$ cat src/rtl/decode_execute_reg_if.sv
// Decode/execute pipeline-register bus: decode-side fields, hazard controls,
// write-back bypass port, and the registered execute-side copies with counters.
interface decode_execute_reg_if #(
    parameter int XLEN  = 32,
    parameter int CNT_W = 16
);
    logic            valid_d;
    logic [XLEN-1:0] pc_d, pc_plus4_d, imm_d, rd1_d, rd2_d;
    logic [4:0]      rs1_d, rs2_d, rd_d;
    logic            reg_write_d, mem_read_d, mem_write_d, alu_src_d, branch_d, jump_d;
    logic [3:0]      alu_ctrl_d;
    logic [1:0]      result_src_d;

    logic            stall_e, flush_e, cnt_clr;
    logic            reg_write_w;
    logic [4:0]      rd_w;
    logic [XLEN-1:0] result_w;

    logic            valid_e;
    logic [XLEN-1:0] pc_e, pc_plus4_e, imm_e, rd1_e, rd2_e;
    logic [4:0]      rs1_e, rs2_e, rd_e;
    logic            reg_write_e, mem_read_e, mem_write_e, alu_src_e, branch_e, jump_e;
    logic [3:0]      alu_ctrl_e;
    logic [1:0]      result_src_e;
    logic [CNT_W-1:0] bubble_cnt, issue_cnt;

    modport master (
        output valid_d, pc_d, pc_plus4_d, imm_d, rd1_d, rd2_d, rs1_d, rs2_d, rd_d,
               reg_write_d, mem_read_d, mem_write_d, alu_src_d, branch_d, jump_d,
               alu_ctrl_d, result_src_d, stall_e, flush_e, cnt_clr,
               reg_write_w, rd_w, result_w,
        input  valid_e, pc_e, pc_plus4_e, imm_e, rd1_e, rd2_e, rs1_e, rs2_e, rd_e,
               reg_write_e, mem_read_e, mem_write_e, alu_src_e, branch_e, jump_e,
               alu_ctrl_e, result_src_e, bubble_cnt, issue_cnt
    );

    modport slave (
        input  valid_d, pc_d, pc_plus4_d, imm_d, rd1_d, rd2_d, rs1_d, rs2_d, rd_d,
               reg_write_d, mem_read_d, mem_write_d, alu_src_d, branch_d, jump_d,
               alu_ctrl_d, result_src_d, stall_e, flush_e, cnt_clr,
               reg_write_w, rd_w, result_w,
        output valid_e, pc_e, pc_plus4_e, imm_e, rd1_e, rd2_e, rs1_e, rs2_e, rd_e,
               reg_write_e, mem_read_e, mem_write_e, alu_src_e, branch_e, jump_e,
               alu_ctrl_e, result_src_e, bubble_cnt, issue_cnt
    );
endinterface

$ cat src/rtl/decode_execute_reg.sv
// D/E pipeline register: flush > stall > load, write-back bypass on load,
// and saturating bubble/issue performance counters.
module decode_execute_reg #(
    parameter int XLEN  = 32,
    parameter int CNT_W = 16
) (
    input logic                  clk,
    input logic                  rst_n,
    decode_execute_reg_if.slave  bus
);
    typedef struct packed {
        logic            valid;
        logic [XLEN-1:0] pc;
        logic [XLEN-1:0] pc_plus4;
        logic [XLEN-1:0] imm;
        logic [XLEN-1:0] rd1;
        logic [XLEN-1:0] rd2;
        logic [4:0]      rs1;
        logic [4:0]      rs2;
        logic [4:0]      rd;
        logic            reg_write;
        logic            mem_read;
        logic            mem_write;
        logic            alu_src;
        logic            branch;
        logic            jump;
        logic [3:0]      alu_ctrl;
        logic [1:0]      result_src;
    } stage_t;

    localparam logic [CNT_W-1:0] CNT_MAX = '1;

    stage_t           stage_reg, stage_next, load_val;
    logic             bubble_inc, issue_inc;
    logic             bypass_rs1, bypass_rs2;
    logic [CNT_W-1:0] bubble_cnt_reg, bubble_cnt_next;
    logic [CNT_W-1:0] issue_cnt_reg, issue_cnt_next;

    // Register file writes at the end of the cycle, so the read data on rd*_d is stale.
    assign bypass_rs1 = bus.reg_write_w && (bus.rd_w != 5'd0) && (bus.rd_w == bus.rs1_d);
    assign bypass_rs2 = bus.reg_write_w && (bus.rd_w != 5'd0) && (bus.rd_w == bus.rs2_d);

    always_comb begin
        load_val            = '0;
        load_val.valid      = 1'b1;
        load_val.pc         = bus.pc_d;
        load_val.pc_plus4   = bus.pc_plus4_d;
        load_val.imm        = bus.imm_d;
        load_val.rd1        = bypass_rs1 ? bus.result_w : bus.rd1_d;
        load_val.rd2        = bypass_rs2 ? bus.result_w : bus.rd2_d;
        load_val.rs1        = bus.rs1_d;
        load_val.rs2        = bus.rs2_d;
        load_val.rd         = bus.rd_d;
        load_val.reg_write  = bus.reg_write_d;
        load_val.mem_read   = bus.mem_read_d;
        load_val.mem_write  = bus.mem_write_d;
        load_val.alu_src    = bus.alu_src_d;
        load_val.branch     = bus.branch_d;
        load_val.jump       = bus.jump_d;
        load_val.alu_ctrl   = bus.alu_ctrl_d;
        load_val.result_src = bus.result_src_d;
    end

    // A loaded invalid instruction becomes an all-zero bubble, same as a flush.
    always_comb begin
        stage_next = stage_reg;
        bubble_inc = 1'b0;
        issue_inc  = 1'b0;
        if (bus.flush_e) begin
            stage_next = '0;
            bubble_inc = 1'b1;
        end else if (!bus.stall_e) begin
            if (bus.valid_d) begin
                stage_next = load_val;
                issue_inc  = 1'b1;
            end else begin
                stage_next = '0;
                bubble_inc = 1'b1;
            end
        end
    end

    always_comb begin
        bubble_cnt_next = bubble_cnt_reg;
        issue_cnt_next  = issue_cnt_reg;
        if (bus.cnt_clr) begin
            bubble_cnt_next = '0;
            issue_cnt_next  = '0;
        end else begin
            if (bubble_inc && (bubble_cnt_reg != CNT_MAX))
                bubble_cnt_next = bubble_cnt_reg + 1'b1;
            if (issue_inc && (issue_cnt_reg != CNT_MAX))
                issue_cnt_next = issue_cnt_reg + 1'b1;
        end
    end

    always_ff @(posedge clk or negedge rst_n) begin
        if (!rst_n) begin
            stage_reg      <= '0;
            bubble_cnt_reg <= '0;
            issue_cnt_reg  <= '0;
        end else begin
            stage_reg      <= stage_next;
            bubble_cnt_reg <= bubble_cnt_next;
            issue_cnt_reg  <= issue_cnt_next;
        end
    end

    assign bus.valid_e      = stage_reg.valid;
    assign bus.pc_e         = stage_reg.pc;
    assign bus.pc_plus4_e   = stage_reg.pc_plus4;
    assign bus.imm_e        = stage_reg.imm;
    assign bus.rd1_e        = stage_reg.rd1;
    assign bus.rd2_e        = stage_reg.rd2;
    assign bus.rs1_e        = stage_reg.rs1;
    assign bus.rs2_e        = stage_reg.rs2;
    assign bus.rd_e         = stage_reg.rd;
    assign bus.reg_write_e  = stage_reg.reg_write;
    assign bus.mem_read_e   = stage_reg.mem_read;
    assign bus.mem_write_e  = stage_reg.mem_write;
    assign bus.alu_src_e    = stage_reg.alu_src;
    assign bus.branch_e     = stage_reg.branch;
    assign bus.jump_e       = stage_reg.jump;
    assign bus.alu_ctrl_e   = stage_reg.alu_ctrl;
    assign bus.result_src_e = stage_reg.result_src;
    assign bus.bubble_cnt   = bubble_cnt_reg;
    assign bus.issue_cnt    = issue_cnt_reg;
endmodule

$ cat src/flat_wrapper.sv
// flat-port wrapper written by rule: the top's interface ports become plain ports
module decode_execute_reg_flat 
#(
    parameter int XLEN  = 32,
    parameter int CNT_W = 16
)
  (clk, rst_n, bus_valid_d, bus_pc_d, bus_pc_plus4_d, bus_imm_d, bus_rd1_d, bus_rd2_d, bus_rs1_d, bus_rs2_d, bus_rd_d, bus_reg_write_d, bus_mem_read_d, bus_mem_write_d, bus_alu_src_d, bus_branch_d, bus_jump_d, bus_alu_ctrl_d, bus_result_src_d, bus_stall_e, bus_flush_e, bus_cnt_clr, bus_reg_write_w, bus_rd_w, bus_result_w, bus_valid_e, bus_pc_e, bus_pc_plus4_e, bus_imm_e, bus_rd1_e, bus_rd2_e, bus_rs1_e, bus_rs2_e, bus_rd_e, bus_reg_write_e, bus_mem_read_e, bus_mem_write_e, bus_alu_src_e, bus_branch_e, bus_jump_e, bus_alu_ctrl_e, bus_result_src_e, bus_bubble_cnt, bus_issue_cnt);
  decode_execute_reg_if #(.XLEN(XLEN), .CNT_W(CNT_W)) bus_i ();
  input logic clk;
  input logic rst_n;
  input wire logic [$bits(bus_i.valid_d)-1:0] bus_valid_d;
  input wire logic [$bits(bus_i.pc_d)-1:0] bus_pc_d;
  input wire logic [$bits(bus_i.pc_plus4_d)-1:0] bus_pc_plus4_d;
  input wire logic [$bits(bus_i.imm_d)-1:0] bus_imm_d;
  input wire logic [$bits(bus_i.rd1_d)-1:0] bus_rd1_d;
  input wire logic [$bits(bus_i.rd2_d)-1:0] bus_rd2_d;
  input wire logic [$bits(bus_i.rs1_d)-1:0] bus_rs1_d;
  input wire logic [$bits(bus_i.rs2_d)-1:0] bus_rs2_d;
  input wire logic [$bits(bus_i.rd_d)-1:0] bus_rd_d;
  input wire logic [$bits(bus_i.reg_write_d)-1:0] bus_reg_write_d;
  input wire logic [$bits(bus_i.mem_read_d)-1:0] bus_mem_read_d;
  input wire logic [$bits(bus_i.mem_write_d)-1:0] bus_mem_write_d;
  input wire logic [$bits(bus_i.alu_src_d)-1:0] bus_alu_src_d;
  input wire logic [$bits(bus_i.branch_d)-1:0] bus_branch_d;
  input wire logic [$bits(bus_i.jump_d)-1:0] bus_jump_d;
  input wire logic [$bits(bus_i.alu_ctrl_d)-1:0] bus_alu_ctrl_d;
  input wire logic [$bits(bus_i.result_src_d)-1:0] bus_result_src_d;
  input wire logic [$bits(bus_i.stall_e)-1:0] bus_stall_e;
  input wire logic [$bits(bus_i.flush_e)-1:0] bus_flush_e;
  input wire logic [$bits(bus_i.cnt_clr)-1:0] bus_cnt_clr;
  input wire logic [$bits(bus_i.reg_write_w)-1:0] bus_reg_write_w;
  input wire logic [$bits(bus_i.rd_w)-1:0] bus_rd_w;
  input wire logic [$bits(bus_i.result_w)-1:0] bus_result_w;
  output wire logic [$bits(bus_i.valid_e)-1:0] bus_valid_e;
  output wire logic [$bits(bus_i.pc_e)-1:0] bus_pc_e;
  output wire logic [$bits(bus_i.pc_plus4_e)-1:0] bus_pc_plus4_e;
  output wire logic [$bits(bus_i.imm_e)-1:0] bus_imm_e;
  output wire logic [$bits(bus_i.rd1_e)-1:0] bus_rd1_e;
  output wire logic [$bits(bus_i.rd2_e)-1:0] bus_rd2_e;
  output wire logic [$bits(bus_i.rs1_e)-1:0] bus_rs1_e;
  output wire logic [$bits(bus_i.rs2_e)-1:0] bus_rs2_e;
  output wire logic [$bits(bus_i.rd_e)-1:0] bus_rd_e;
  output wire logic [$bits(bus_i.reg_write_e)-1:0] bus_reg_write_e;
  output wire logic [$bits(bus_i.mem_read_e)-1:0] bus_mem_read_e;
  output wire logic [$bits(bus_i.mem_write_e)-1:0] bus_mem_write_e;
  output wire logic [$bits(bus_i.alu_src_e)-1:0] bus_alu_src_e;
  output wire logic [$bits(bus_i.branch_e)-1:0] bus_branch_e;
  output wire logic [$bits(bus_i.jump_e)-1:0] bus_jump_e;
  output wire logic [$bits(bus_i.alu_ctrl_e)-1:0] bus_alu_ctrl_e;
  output wire logic [$bits(bus_i.result_src_e)-1:0] bus_result_src_e;
  output wire logic [$bits(bus_i.bubble_cnt)-1:0] bus_bubble_cnt;
  output wire logic [$bits(bus_i.issue_cnt)-1:0] bus_issue_cnt;
  assign bus_i.valid_d = bus_valid_d;
  assign bus_i.pc_d = bus_pc_d;
  assign bus_i.pc_plus4_d = bus_pc_plus4_d;
  assign bus_i.imm_d = bus_imm_d;
  assign bus_i.rd1_d = bus_rd1_d;
  assign bus_i.rd2_d = bus_rd2_d;
  assign bus_i.rs1_d = bus_rs1_d;
  assign bus_i.rs2_d = bus_rs2_d;
  assign bus_i.rd_d = bus_rd_d;
  assign bus_i.reg_write_d = bus_reg_write_d;
  assign bus_i.mem_read_d = bus_mem_read_d;
  assign bus_i.mem_write_d = bus_mem_write_d;
  assign bus_i.alu_src_d = bus_alu_src_d;
  assign bus_i.branch_d = bus_branch_d;
  assign bus_i.jump_d = bus_jump_d;
  assign bus_i.alu_ctrl_d = bus_alu_ctrl_d;
  assign bus_i.result_src_d = bus_result_src_d;
  assign bus_i.stall_e = bus_stall_e;
  assign bus_i.flush_e = bus_flush_e;
  assign bus_i.cnt_clr = bus_cnt_clr;
  assign bus_i.reg_write_w = bus_reg_write_w;
  assign bus_i.rd_w = bus_rd_w;
  assign bus_i.result_w = bus_result_w;
  assign bus_valid_e = bus_i.valid_e;
  assign bus_pc_e = bus_i.pc_e;
  assign bus_pc_plus4_e = bus_i.pc_plus4_e;
  assign bus_imm_e = bus_i.imm_e;
  assign bus_rd1_e = bus_i.rd1_e;
  assign bus_rd2_e = bus_i.rd2_e;
  assign bus_rs1_e = bus_i.rs1_e;
  assign bus_rs2_e = bus_i.rs2_e;
  assign bus_rd_e = bus_i.rd_e;
  assign bus_reg_write_e = bus_i.reg_write_e;
  assign bus_mem_read_e = bus_i.mem_read_e;
  assign bus_mem_write_e = bus_i.mem_write_e;
  assign bus_alu_src_e = bus_i.alu_src_e;
  assign bus_branch_e = bus_i.branch_e;
  assign bus_jump_e = bus_i.jump_e;
  assign bus_alu_ctrl_e = bus_i.alu_ctrl_e;
  assign bus_result_src_e = bus_i.result_src_e;
  assign bus_bubble_cnt = bus_i.bubble_cnt;
  assign bus_issue_cnt = bus_i.issue_cnt;
  decode_execute_reg #(.XLEN(XLEN), .CNT_W(CNT_W)) u_core (.clk(clk), .rst_n(rst_n), .bus(bus_i));
endmodule
$ cat config.mk
export PLATFORM = asap7
export DESIGN_NAME = decode_execute_reg_flat
export DESIGN_NICKNAME = d
export VERILOG_FILES = /design/src/rtl/decode_execute_reg_if.sv /design/src/rtl/decode_execute_reg.sv /design/src/flat_wrapper.sv
export SDC_FILE = /design/constraint.sdc
export NUM_CORES = 1
export LEC_CHECK = 0
export ABC_AREA = 0
export CAP_MARGIN = 5
export CELL_PAD_IN_SITES_DETAIL_PLACEMENT = 1
export CELL_PAD_IN_SITES_GLOBAL_PLACEMENT = 2
export CORE_MARGIN = 0.75
export CORE_UTILIZATION = 40
export CORNER = WC
export DETAILED_ROUTE_END_ITERATION = 10
export DONT_BUFFER_PORTS = 1
export PLACE_DENSITY = 0.88
export SLEW_MARGIN = 30
export SYNTH_ARGS = -nofsm -noshare
export SYNTH_HDL_FRONTEND = slang
export SYNTH_SLANG_ARGS = --single-unit
export TNS_END_PERCENT = 10
$ cat constraint.sdc
# times in ps, capacitances in fF
create_clock -name clk -period 897 [get_ports clk]
set_input_delay 134.55 -clock clk [delete_from_list [all_inputs] [get_ports clk]]
set_output_delay 134.55 -clock clk [all_outputs]
set_load 2 [all_outputs]
==> results.md, run 1 <==
- The flow ran to the end, and the final reports show no timing, DRC or antenna violations.
- The clock slew at the register clock pins of the worst setup and hold paths is 24 ps.
- In the synthesized netlist the dominant register cell turns out to be DFFASRHQNx1.
- Summed over all failing endpoints, the final setup total negative slack is 0 ps.
- Dividing the detail-routed via count by the number of cells gives 7.914.
- For the pin with the worst max-slew slack, the measured transition is 241.5 ps.
- The wire length of the first global-routing pass is 6330 um.
- The first detailed-routing pass ran for 6 iterations.
- The type of origin of the critical path is a flop.
- Setup violations remaining at the end of the flow were counted as 0.
- Of all nets on the critical path, the largest fanout is 9.
- STA puts the critical path data required time at 1014 ps.
- Input and output buffers added on the ports amount to 0.
- The number of warnings reported in the yosys synthesis log is 1.
- The first-iteration detailed-routing DRC count is 401.
- The area inside the core boundary is 383.2 um2.
- After layout, the worst path uses 53.78% of the clock period.
- The M4 wire length is 669 um.
- After synthesis, the netlist uses 34 different library cells.
- The initial utilization of the core area, before any placement, comes to 40.73%.
- The headroom to the max-slew limit is 24.53%.
- The portion of the post-synthesis area used by sequential elements is 53.44%.
- The detailed router placed 11,510 vias in this run.
- Row generation in the floorplan step produced 72 rows.
- The number of cells after detailed placement is 1,238.
- The number of antenna repair diodes is 0.
- Setup repair after global routing left no endpoint under its margin.
- The cell count after synthesis came out at 1,072.
- The reported max-cap violation count is 0.
- The overall die width is 21.25 um.
- The worst hold path terminates at u_core.bus.rd2_e[8]$_DFFE_PN0P_.
- The leakage power summed over all cells is 1588 nW.
- Clock tree synthesis found a total of 220 sinks.
- The post-synthesis to final-layout area growth is 13.30%.
- At the later pin of the worst-skew pair, clock insertion delay measures 149 ps.
- The number of global-route vias before repair is 10,530.
- The worst setup path is captured at a flop.
- In the routed design, unresolved DRC markers number 0.
- The reg-to-reg critical path startpoint is u_core.bus.issue_cnt[1]$_DFFE_PN0P_.
- By count the netlist is led by INVx1, DFFASRHQNx1, BUFx2.
- By area the synthesized netlist is led by DFFASRHQNx1, BUFx2, AO32x1, INVx1, AO221x1.
- After filler insertion, the fill cell instance count of the layout stands at 2,340.
- The final layout contains routed wiring with a total length of 4349 um.
- Along the worst hold path, the cell count comes to 2.
- The largest vdd supply drop is 750.5 uV.
- Summed over all nets, wire length on M3 after detailed routing comes to 2040 um.
- In this run the clock root is driven by a BUFx4.
- The startpoint of the most critical hold path is bus_rd2_d[8].
- The die height is 21.25 um.
- The number of levels the H-tree was split into is 1.
- The placed wire-length estimate is 2803 um.
- In this run the critical register-to-register path is captured at u_core.bus.issue_cnt[14]$_DFFE_PN0P_.
- The post-synthesis instance area is 156.1 um2.
- The power per cell area is 2252 mW/mm2.
- A synthesized cell averages 0.1456 um2.
- Entering global routing, the biggest net connects 221 pins.
- The number of failing hold endpoints at the final stage was 0.
- For this run, the number of standard cells in the final layout without fillers is 1,454.
- Among all cell types in the netlist, the one instantiated most often is INVx1.
- Signal routing reaches up to M5.
- For the final database, setup skew stands at 7.450 ps.
- Timing would allow up to 2073 MHz.
- At the end of routability-driven placement, the weighted congestion stood at 0.5836.
- Setup slack on the worst reg-to-reg path comes out at 415 ps.
- The area share of the largest cell type after synthesis is 53.44%.
- TritonCTS built the clock tree.
- In this run, synthesis produced a sequential element count of 220.
- The biggest area contributor in the post-synthesis netlist is DFFASRHQNx1.
- The start-to-end type of the worst setup path is reg2reg.
- TritonCTS created 28 clock buffers.
- The I/O pin count is 451.
- In this run the worst hold path is classified as in2reg.
- The number of nets in the layout is 1,523.
- The global router's overall resource usage is 11.01%.
- The hold buffer count at CTS is 125.
- The share of post-route cells with drive strength above 1 is 24.50%.
- The post-CTS setup buffer count is 0.
- The average wire per standard cell is 2.991 um.
- The residual antenna-violating net count after detailed routing is 0.
- The final period demand of the worst path is 482.4 ps.
- The floorplan step defined a die boundary enclosing 451.6 um2.
- STA puts the critical path data arrival time at 600 ps.
- The share of async-settable or async-resettable flops after synthesis is 100.0%.
- The total congestion overflow after global routing is 0.
- The final worst hold slack is 11.84 ps.
- The number of pins with negative max-slew slack in the final report is 0.
- The length of routed wiring on M2 is 1289 um.
- For the worst flop-to-flop path, the logic depth is 5.
- The clock passes through at most 3 buffers.
-- worst max path at each step --
stage | from | to | slack, ps
floorplan | bus_stall_e | u_core.bus.rd1_e[21]$_DFFE_PN0P_ | 429
global placement | bus_flush_e | u_core.bus.issue_cnt[5]$_DFFE_PN0P_ | 320
detailed placement | bus_flush_e | u_core.bus.issue_cnt[5]$_DFFE_PN0P_ | 319
CTS | u_core.bus.issue_cnt[0]$_DFFE_PN0P_ | u_core.bus.issue_cnt[14]$_DFFE_PN0P_ | 417
global route | u_core.bus.issue_cnt[0]$_DFFE_PN0P_ | u_core.bus.issue_cnt[14]$_DFFE_PN0P_ | 403
finish | u_core.bus.issue_cnt[1]$_DFFE_PN0P_ | u_core.bus.issue_cnt[14]$_DFFE_PN0P_ | 415
-- report_power, final --
| part | total, mW | internal [mW] | switching (mW) |
|---|---|---|---|
| Combinational | 0.0576 | 0.0211 | 0.0355 |
| Clock | 0.191 | 0.111 | 0.0807 |
| Sequential | 0.149 | 0.146 | 0.00280 |
-- worst max-delay path, cell delays in order, from the launching register on --
cell and delay, ps:
DFFASRHQNx1 111, OR4x2 90, OR3x1 85, OR5x2 107
XNOR2x1 25, AND2x4 32
-- per-layer routing --
layer	vias up	global-route usage, %
M5	0	4.702
M4	334	5.670
M2	6218	22.38
M3	1198	21.70
M1	3757	-
M6	0	0
M7	-	0
-- metrics by stage --
step	area, um2	power [mW]	worst slack (ps)	util [%]
2_1_floorplan	165.6	0.1942	429.3	-
3_3_place_gp	155.1	0.1898	320.5	40.48
3_5_place_dp	155.4	0.1906	319.4	40.56
4_1_cts	171.5	0.3929	417.0	44.77
5_1_grt	176.8	0.4122	402.6	46.15
6_report	176.8	0.3983	414.6	46.15
-- logic make-up after synthesis --
logic type,share of synthesized area [%]
buffers and inverters,16.22
AO/OA/AOI/OAI,17.93
flip-flops,53.44
AND/OR/NAND/NOR,10.19
XOR/XNOR,2.186
other,0.02803
-- placed cells by master, fill, tap and decap left out, types with 8 or more instances in the layout --
cell         instances
INVx1              225
DFFASRHQNx1        220
TIEHIx1            220
BUFx2              175
AO32x1             123
AND3x1              73
AO221x1             65
AND2x2              44
BUFx8               30
XNOR2x2             12
OA211x2             11
OR4x1               10
NOR2x1               9
AO21x1               9
OR2x2                8
-- cell type report --
cell class / count / area (um2) / share of cell area (%)
multi-input combinational: 418 / 47.30 / 26.75
tie: 220 / 9.623 / 5.442
sequential: 220 / 83.40 / 47.17
timing repair buffer: 177 / 15.41 / 8.716
inverter: 227 / 9.973 / 5.640
clock inverter: 1 / 0.07290 / 0.04123
tap: 144 / 4.199 / 2.375
clock buffer: 47 / 6.838 / 3.867
Note: power is estimated with default switching activity, not from simulation.
==> inputs of run 2 (changes only) <==
--- a/config.mk
+++ b/config.mk
@@ -10,11 +10,11 @@
 export CELL_PAD_IN_SITES_DETAIL_PLACEMENT = 1
 export CELL_PAD_IN_SITES_GLOBAL_PLACEMENT = 2
 export CORE_MARGIN = 0.75
-export CORE_UTILIZATION = 40
+export CORE_UTILIZATION = 36
 export CORNER = WC
 export DETAILED_ROUTE_END_ITERATION = 10
 export DONT_BUFFER_PORTS = 1
-export PLACE_DENSITY = 0.88
+export PLACE_DENSITY = 0.84
 export SLEW_MARGIN = 30
 export SYNTH_ARGS = -nofsm -noshare
 export SYNTH_HDL_FRONTEND = slang
==> constraint.sdc (replaced) <==
# times in ps, capacitances in fF
create_clock -name clk -period 390 [get_ports clk]
set_input_delay 58.5 -clock clk [delete_from_list [all_inputs] [get_ports clk]]
set_output_delay 58.5 -clock clk [all_outputs]
set_load 2 [all_outputs]
==> results.md, run 2 (synthesis gave the netlist of run 1 again) <==
- The worst path arrival time came to 551 ps (-49 ps).
- The maximum number of buffers from clock root to sink is 3 (unchanged).
- Walking the worst path, the cells encountered are OR4x1 -> BUFx3 -> OR4x1 -> AND3x2 -> XNOR2x2 -> AND2x2.
- The final period utilization is 110.8% (+57 points).
- The placement-stage cell area is 161.8 um2 (+4.1%).
- In this run the clock root is driven by a BUFx4.
- The average wire per standard cell came to 2.834 um (-5.3%).
- The peak per-stage delay on the critical path is 96 ps (-15 ps).
- The routability congestion estimate is 0.5603 (-4.0%).
- The startpoint identified for the worst register-to-register timing path is u_core.bus.bubble_cnt[11]$_DFFE_PN0P_.
- The count of port buffers added during placement is 0 (unchanged).
- The fmax came to 2314 MHz (+12%).
- The final instance area is 218.5 um2 (+24%).
- The I/O pin count is 451 (unchanged).
- The worst path required time came to 508 ps (-506 ps).
- The number of antenna repair diodes came to 0 (unchanged).
- The final period demand of the worst path is 432.2 ps (-50.20 ps).
- In the layout the commonest cells are BUFx2, DFFASRHQNx1, TIEHIx1.
- The final-layout fill cell count is 2,916 (+25%).
- The total die area is 498.1 um2 (+10%).
- The number of design rule violations left after detail routing is 0 (unchanged).
- The sum of negative setup slack is -775.8 ps (-775.8 ps).
- The clock slew at the register clock pins of the worst setup and hold paths is 25 ps (about the same).
- Setup repair after global routing could not meet its margin everywhere.
- The vias per cell is 7.082 (-11%).
- The TritonCTS clock tree is done.
- The maximum number of pins on one net before global-route repair was 221 (unchanged).
- The slack of the worst reg-to-reg path came to -42 ps (-457 ps).
- The startpoint of the most critical hold path is bus_imm_d[9].
- The M4 wire length came to 823 um (+23%).
- The length of routed wiring on M2 is 1633 um (+27%).
- The final worst hold slack was -38.20 ps (-50.04 ps).
- The class of the tightest hold or removal check is in2reg.
- The wire length of the first global-routing pass is 6877 um (+8.6%).
- The start-to-end type of the worst setup path is reg2reg.
- The worst setup path is launched from a flop.
- The share of post-route cells with drive strength above 1 is 47.71% (+23 points).
- The headroom to the max-slew limit is 32.45% (+7.9 points).
- The library cell appearing most often on the critical path is OR4x1.
- The number of clock buffers inserted by TritonCTS is 29 (+3.6%).
- The post-synthesis to final-layout area growth is 40.03%.
- The worst-case clock skew is 12.43 ps (+4.981 ps).
- The power per cell area is 4873 mW/mm2 (+120%).
- The routed wire length is 5633 um (+30%).
- The worst setup slack after layout came to -42.22 ps (-456.8 ps).
- The first-pass iteration count of the detailed router is 4 (-2).
- The number of global-route vias before repair is 11,690 (+11%).
- The reported max-cap violation count is 0 (unchanged).
- The final reports fail on hold timing, setup timing.
- The global router's overall resource usage is 10.85% (-0.16 points).
- The number of clock sinks seen by CTS was 220 (unchanged).
- The residual antenna-violating net count after detailed routing is 0 (unchanged).
- The cell count of the worst hold path is 3 (+1).
- The area inside the core boundary is 426.6 um2 (+11%).
- The number of core rows is 76 (+5.6%).
- The setup violation total in the final timing report is 35 (+35).
- The power after layout was 1.065 mW (+170%).
- The number of failing hold endpoints at the final stage is 113 (+113).
- The endpoint identified for the worst register-to-register timing path is u_core.bus.bubble_cnt[9]$_DFFE_PN0P_.
- The worst slack at placement is -38.65 ps (-358.0 ps).
- The total congestion overflow after global routing came to 0 (unchanged).
- The clock network latency to the later pin of the worst-skew pair is 151 ps (+3 ps).
- The wire length on M3 is 2856 um (+40%).
- In this run the top signal layer used is M5.
- The placed wire-length estimate was 2944 um (+5.0%).
- The number of nets in the layout is 2,044 (+34%).
- The overall die width is 22.32 um (+5.0%).
- The count of vias placed by the detailed router is 14,080 (+22%).
- The capture endpoint of the worst hold path is u_core.bus.imm_e[9]$_DFFE_PN0P_.
- The first-iteration detailed-routing DRC count is 373 (-7.0%).
- The die height was 22.32 um (+5.0%).
- The highest fanout seen on the critical path is 3 (-6).
- The number of levels the H-tree was split into is 1 (unchanged).
- The largest individual stage delay along the critical path comes from the cell DFFASRHQNx1.
- The number of pins with negative max-slew slack in the final report is 0 (unchanged).
- The run finished, with violations left.
- The largest vdd supply drop came to 2448 uV (+230%).
- The library cell used most frequently in the layout, excluding fill and tap cells, is BUFx2.
- The leakage power summed over all cells is 2502 nW (+58%).
- The actual transition at the worst max-transition pin was 216.2 ps (-25.33 ps).
- The number of cells on the worst reg-to-reg path was 6 (+1).
- STA classifies the critical path endpoint as a flop.
- The effective utilization at floorplan is 36.58% (-4.1 points).
run 2: changes by cell type in the layout (fill, tap and decap cells not counted), moves of 4 or more:
cell | before | now
BUFx6f | 4 | 21
BUFx3 | 0 | 28
BUFx10 | 2 | 8
BUFx2 | 175 | 644
INVx3 | 2 | 8
INVx2 | 1 | 19
INVx1 | 225 | 199
BUFx16f | 4 | 0
BUFx8 | 30 | 39
run 2: how the worst max path moves through the flow:
| stage | from | to | slack, ps | depth (start not counted) |
|---|---|---|---|---|
| after global placement | u_core.bus.issue_cnt[3]$_DFFE_PN0P_ | u_core.bus.issue_cnt[14]$_DFFE_PN0P_ | -32 | 5 |
| after CTS | u_core.bus.issue_cnt[2]$_DFFE_PN0P_ | u_core.bus.issue_cnt[14]$_DFFE_PN0P_ | -38 | 5 |
| final | u_core.bus.bubble_cnt[11]$_DFFE_PN0P_ | u_core.bus.bubble_cnt[9]$_DFFE_PN0P_ | -42 | 6 |
| after global routing | u_core.bus.issue_cnt[2]$_DFFE_PN0P_ | u_core.bus.issue_cnt[14]$_DFFE_PN0P_ | -50 | 5 |
| after detailed placement | u_core.bus.issue_cnt[3]$_DFFE_PN0P_ | u_core.bus.issue_cnt[14]$_DFFE_PN0P_ | -39 | 5 |
| after floorplan | u_core.bus.issue_cnt[0]$_DFFE_PN0P_ | u_core.bus.issue_cnt[14]$_DFFE_PN0P_ | -61 | 6 |
run 2: critical path, delay by kind of cell (launching register included):
| kind | cells | cell delay (ps) |
|---|---|---|
| xor gates and xnor gates | 1 | 43 |
| buffers and inverters | 1 | 39 |
| DFF | 1 | 96 |
| and+or+nand+nor | 4 | 221 |
run 2: cell type report:
cell class | count | area (um2) | share of cell area (%)
Sequential cell | 220 | 83.40 | 38.17
Multi-Input combinational cell | 418 | 47.50 | 21.74
Timing Repair Buffer | 697 | 54.28 | 24.84
Inverter | 227 | 10.51 | 4.811
Clock inverter | 2 | 0.1604 | 0.07340
Tie cell | 220 | 9.623 | 4.404
Clock buffer | 52 | 8.602 | 3.937
Tap cell | 152 | 4.432 | 2.028
run 2: what timing repair did:
action | in CTS | in global routing
hold endpoints to repair | 436 | 409
gates cloned | 0 | 0
endpoints found under the setup margin | 44 | 61
pin swaps | 4 | 9
setup buffers | 3 | 2
hold buffers | 277 | 333
run 2: per-layer routing:
metal	up-vias	GRT usage [%]
M1	4806	-
M2	7625	21.56
M3	1331	22.17
M4	317	5.668
M5	0	4.003
M6	0	0
M7	-	0
run 2: where the power goes:
group	switching [mW]	internal (mW)	leakage [nW]	total (mW)
Sequential	0.00643	0.336	418	0.343
Combinational	0.102	0.0872	1920	0.191
Clock	0.199	0.332	165	0.531
run 2: through the flow:
step	hold WS [ps]	instances	utilization, %
final	-38.20	1988	51.22
after global routing	-51.58	1988	51.22
after CTS	-130.7	1650	44.97
after detailed placement	34.71	1316	37.92
after global placement	34.69	1316	37.92
after floorplan	30.25	1291	-
==> inputs of run 3 (changes only) <==
--- a/config.mk
+++ b/config.mk
@@ -14,7 +14,7 @@
 export CORNER = WC
 export DETAILED_ROUTE_END_ITERATION = 10
 export DONT_BUFFER_PORTS = 1
-export PLACE_DENSITY = 0.84
+export PLACE_DENSITY = 0.83
 export SLEW_MARGIN = 30
 export SYNTH_ARGS = -nofsm -noshare
 export SYNTH_HDL_FRONTEND = slang
==> constraint.sdc (replaced) <==
# times in ps, capacitances in fF
create_clock -name clk -period 390 [get_ports clk]
set_input_delay 117 -clock clk [delete_from_list [all_inputs] [get_ports clk]]
set_output_delay 117 -clock clk [all_outputs]
set_load 2 [all_outputs]
==> results.md, run 3 (synthesis gave the netlist of run 1 again) <==
- The effective utilization at floorplan came to 36.58% (unchanged).
- The clock slew at the register clock pins of the worst setup and hold paths came to 24 ps (-2 ps).
- The reported max-cap violation count came to 0 (unchanged).
- The total congestion overflow after global routing is 0 (unchanged).
- The headroom to the max-slew limit is 33.20% (+0.75 points).
- In this run the clock root is driven by a BUFx4.
- The area taken by multi-input logic gates is 47.44 um2 (-0.12%).
- The number of failing hold endpoints at the final stage is 0 (-100%).
- The power per cell area is 4666 mW/mm2 (-4.2%).
- The first-iteration detailed-routing DRC count is 529 (+42%).
- The routed wire length is 5086 um (-9.7%).
- The placement-stage cell area is 162.8 um2 (+0.61%).
- The routability congestion estimate came to 0.5848 (+4.4%).
- The number of clock sinks seen by CTS is 220 (unchanged).
- The length of routed wiring on M2 is 1471 um (-9.9%).
- The clock network latency to the later pin of the worst-skew pair is 150 ps (about the same).
- The overall die width was 22.32 um (unchanged).
- The wire length of the first global-routing pass was 7022 um (+2.1%).
- The worst path required time was 508 ps (about the same).
- The wire length on M3 is 2502 um (-12%).
- The maximum number of buffers from clock root to sink was 3 (unchanged).
- The residual antenna-violating net count after detailed routing is 0 (unchanged).
- Walking the worst path, the cells encountered are BUFx3 -> OR4x1 -> OR5x1 -> OA211x2 -> NOR2x1 -> OA21x2.
- The maximum number of pins on one net before global-route repair was 221 (unchanged).
- The placed wire-length estimate is 3027 um (+2.8%).
- The library cell used most frequently in the layout, excluding fill and tap cells, is BUFx2.
- The worst setup slack after layout is -57.44 ps (-15.22 ps).
- The number of design rule violations left after detail routing is 0 (unchanged).
- The library cells used most frequently in the layout, excluding fill and tap cells, are BUFx2, DFFASRHQNx1, TIEHIx1.
- The first-pass iteration count of the detailed router is 4 (unchanged).
- Setup repair after global routing could not meet its margin everywhere.
- The die height is 22.32 um (unchanged).
- The total die area is 498.1 um2 (unchanged).
- The highest fanout seen on the critical path was 6 (+3).
- The number of antenna repair diodes is 0 (unchanged).
- The worst path arrival time is 566 ps (+15 ps).
- The peak per-stage delay on the critical path came to 99 ps (+3 ps).
- The type of origin of the critical path is a flop.
- The number of pins with negative max-slew slack in the final report is 0 (unchanged).
- The worst-case clock skew is 6.079 ps (-6.351 ps).
- The average wire per standard cell is 2.843 um (+0.33%).
- TritonCTS built the clock tree.
- The number of nets in the layout is 1,850 (-9.5%).
- The final period demand of the worst path was 447.4 ps (+15.22 ps).
- The class of the tightest hold or removal check is in2reg.
- The final reports fail on setup timing.
- The post-synthesis to final-layout area growth is 31.80%.
- The I/O pin count is 451 (unchanged).
- The share of post-route cells with drive strength above 1 came to 53.08% (+5.4 points).
- The power after layout is 959.7 uW (-9.9%).
- The largest vdd supply drop is 2411 uV (-1.5%).
- The M4 wire length is 837 um (+1.7%).
- The final period utilization came to 114.7% (+3.9 points).
- The fmax came to 2235 MHz (-3.4%).
- The number of clock buffers inserted by TritonCTS is 28 (-3.4%).
- The capturing element type of the critical path is a flop.
- The run finished, with violations left.
- The leakage power summed over all cells is 2403 nW (-3.9%).
- The count of vias placed by the detailed router came to 13,150 (-6.6%).
- The global router's overall resource usage was 11.09% (+0.24 points).
- The final instance area is 205.7 um2 (-5.9%).
- The number of core rows is 76 (unchanged).
- The area inside the core boundary is 426.6 um2 (unchanged).
- The setup violation total in the final timing report came to 123 (+250%).
- The number of levels the H-tree was split into is 1 (unchanged).
- The number of global-route vias before repair is 12,000 (+2.6%).
- The final-layout fill cell count is 2,735 (-6.2%).
- The vias per cell was 7.349 (+3.8%).
- The critical path is of the reg2reg type.
- The count of port buffers added during placement is 0 (unchanged).
- The actual transition at the worst max-transition pin is 213.8 ps (-2.391 ps).
- On the critical path, the stage with the largest delay is an instance of DFFASRHQNx1.
- The area of all sequential standard cells is 83.40 um2 (unchanged).
[run 3: cell types whose count changed in the layout (fill, tap and decap cells not counted), sizes merged]
cell | before | now
BUF | 749 | 552
INV | 229 | 227
[run 3: where the power goes]
group,leakage (nW),internal [mW],switching (mW)
Combinational,1860,0.0687,0.0898
Sequential,418,0.336,0.00996
Clock,130,0.267,0.186
Total,2400,0.671,0.286
[run 3: final timing paths]
path | startpoint | end | slack, ps | cells after the start
min | bus_result_w[13] | u_core.bus.rd1_e[13]$_DFFE_PN0P_ | 11 | 2
max in group asynchronous | rst_n | u_core.bus.bubble_cnt[13]$_DFFE_PN0P_ | 215 | 4
min reg2reg | u_core.bus.bubble_cnt[15]$_DFFE_PN0P_ | u_core.bus.bubble_cnt[14]$_DFFE_PN0P_ | 109 | 2
max | u_core.bus.bubble_cnt[4]$_DFFE_PN0P_ | u_core.bus.bubble_cnt[0]$_DFFE_PN0P_ | -57 | 6
max reg2reg | u_core.bus.bubble_cnt[4]$_DFFE_PN0P_ | u_core.bus.bubble_cnt[0]$_DFFE_PN0P_ | -57 | 6
min in group asynchronous | rst_n | u_core.bus.rd2_e[13]$_DFFE_PN0P_ | 23 | 3
[run 3: through the flow]
step                      setup slack (ps)  TNS, ps  util (%)  hold WS [ps]  std cells
after detailed placement            -47.48    -3415     38.15         93.49       1327
after CTS                           -60.38    -2870     46.24        -67.78       1687
after global routing                -73.56    -5815     48.21        0.7830       1789
final                               -57.44    -2304     48.21         10.59       1789
after floorplan                     -61.17    -8031         -         85.41       1291
after global placement              -40.88    -3028     38.15         93.58       1327
[run 3: timing repair]
item | CTS | global route
hold buffers | 282 | 90
setup buffers | 30 | 10
gates resized for setup | 297 | 9
setup endpoints to repair | 252 | 252
gates cloned | 0 | 0
pin swaps | 19 | 3
hold endpoints to repair | 415 | 242
[run 3: layer usage]
layer	share of wire (%)	GRT usage (%)	vias to the layer above
M5	5.4	3.867	2
M3	49	22.45	1391
M4	16	6.386	294
M7	0	0	-
M1	-	-	4410
M2	29	21.94	7051
M6	0	0	0
[run 3: critical path, delay by kind of cell (launching register included)]
kind                   cells  cell delay (ps)
AND/OR/NAND/NOR            3              175
AO/OA/AOI/OAI              2              102
flip-flops                 1               99
buffers and inverters      1               38
[run 3: layout make-up]
cell class / instances / area share (%)
Sequential cell: 220 / 40.55
Tie cell: 220 / 4.679
Timing Repair Buffer: 504 / 19.44
Multi-Input combinational cell: 418 / 23.07
Tap cell: 152 / 2.155
Clock buffer: 48 / 3.473
Inverter: 227 / 6.635
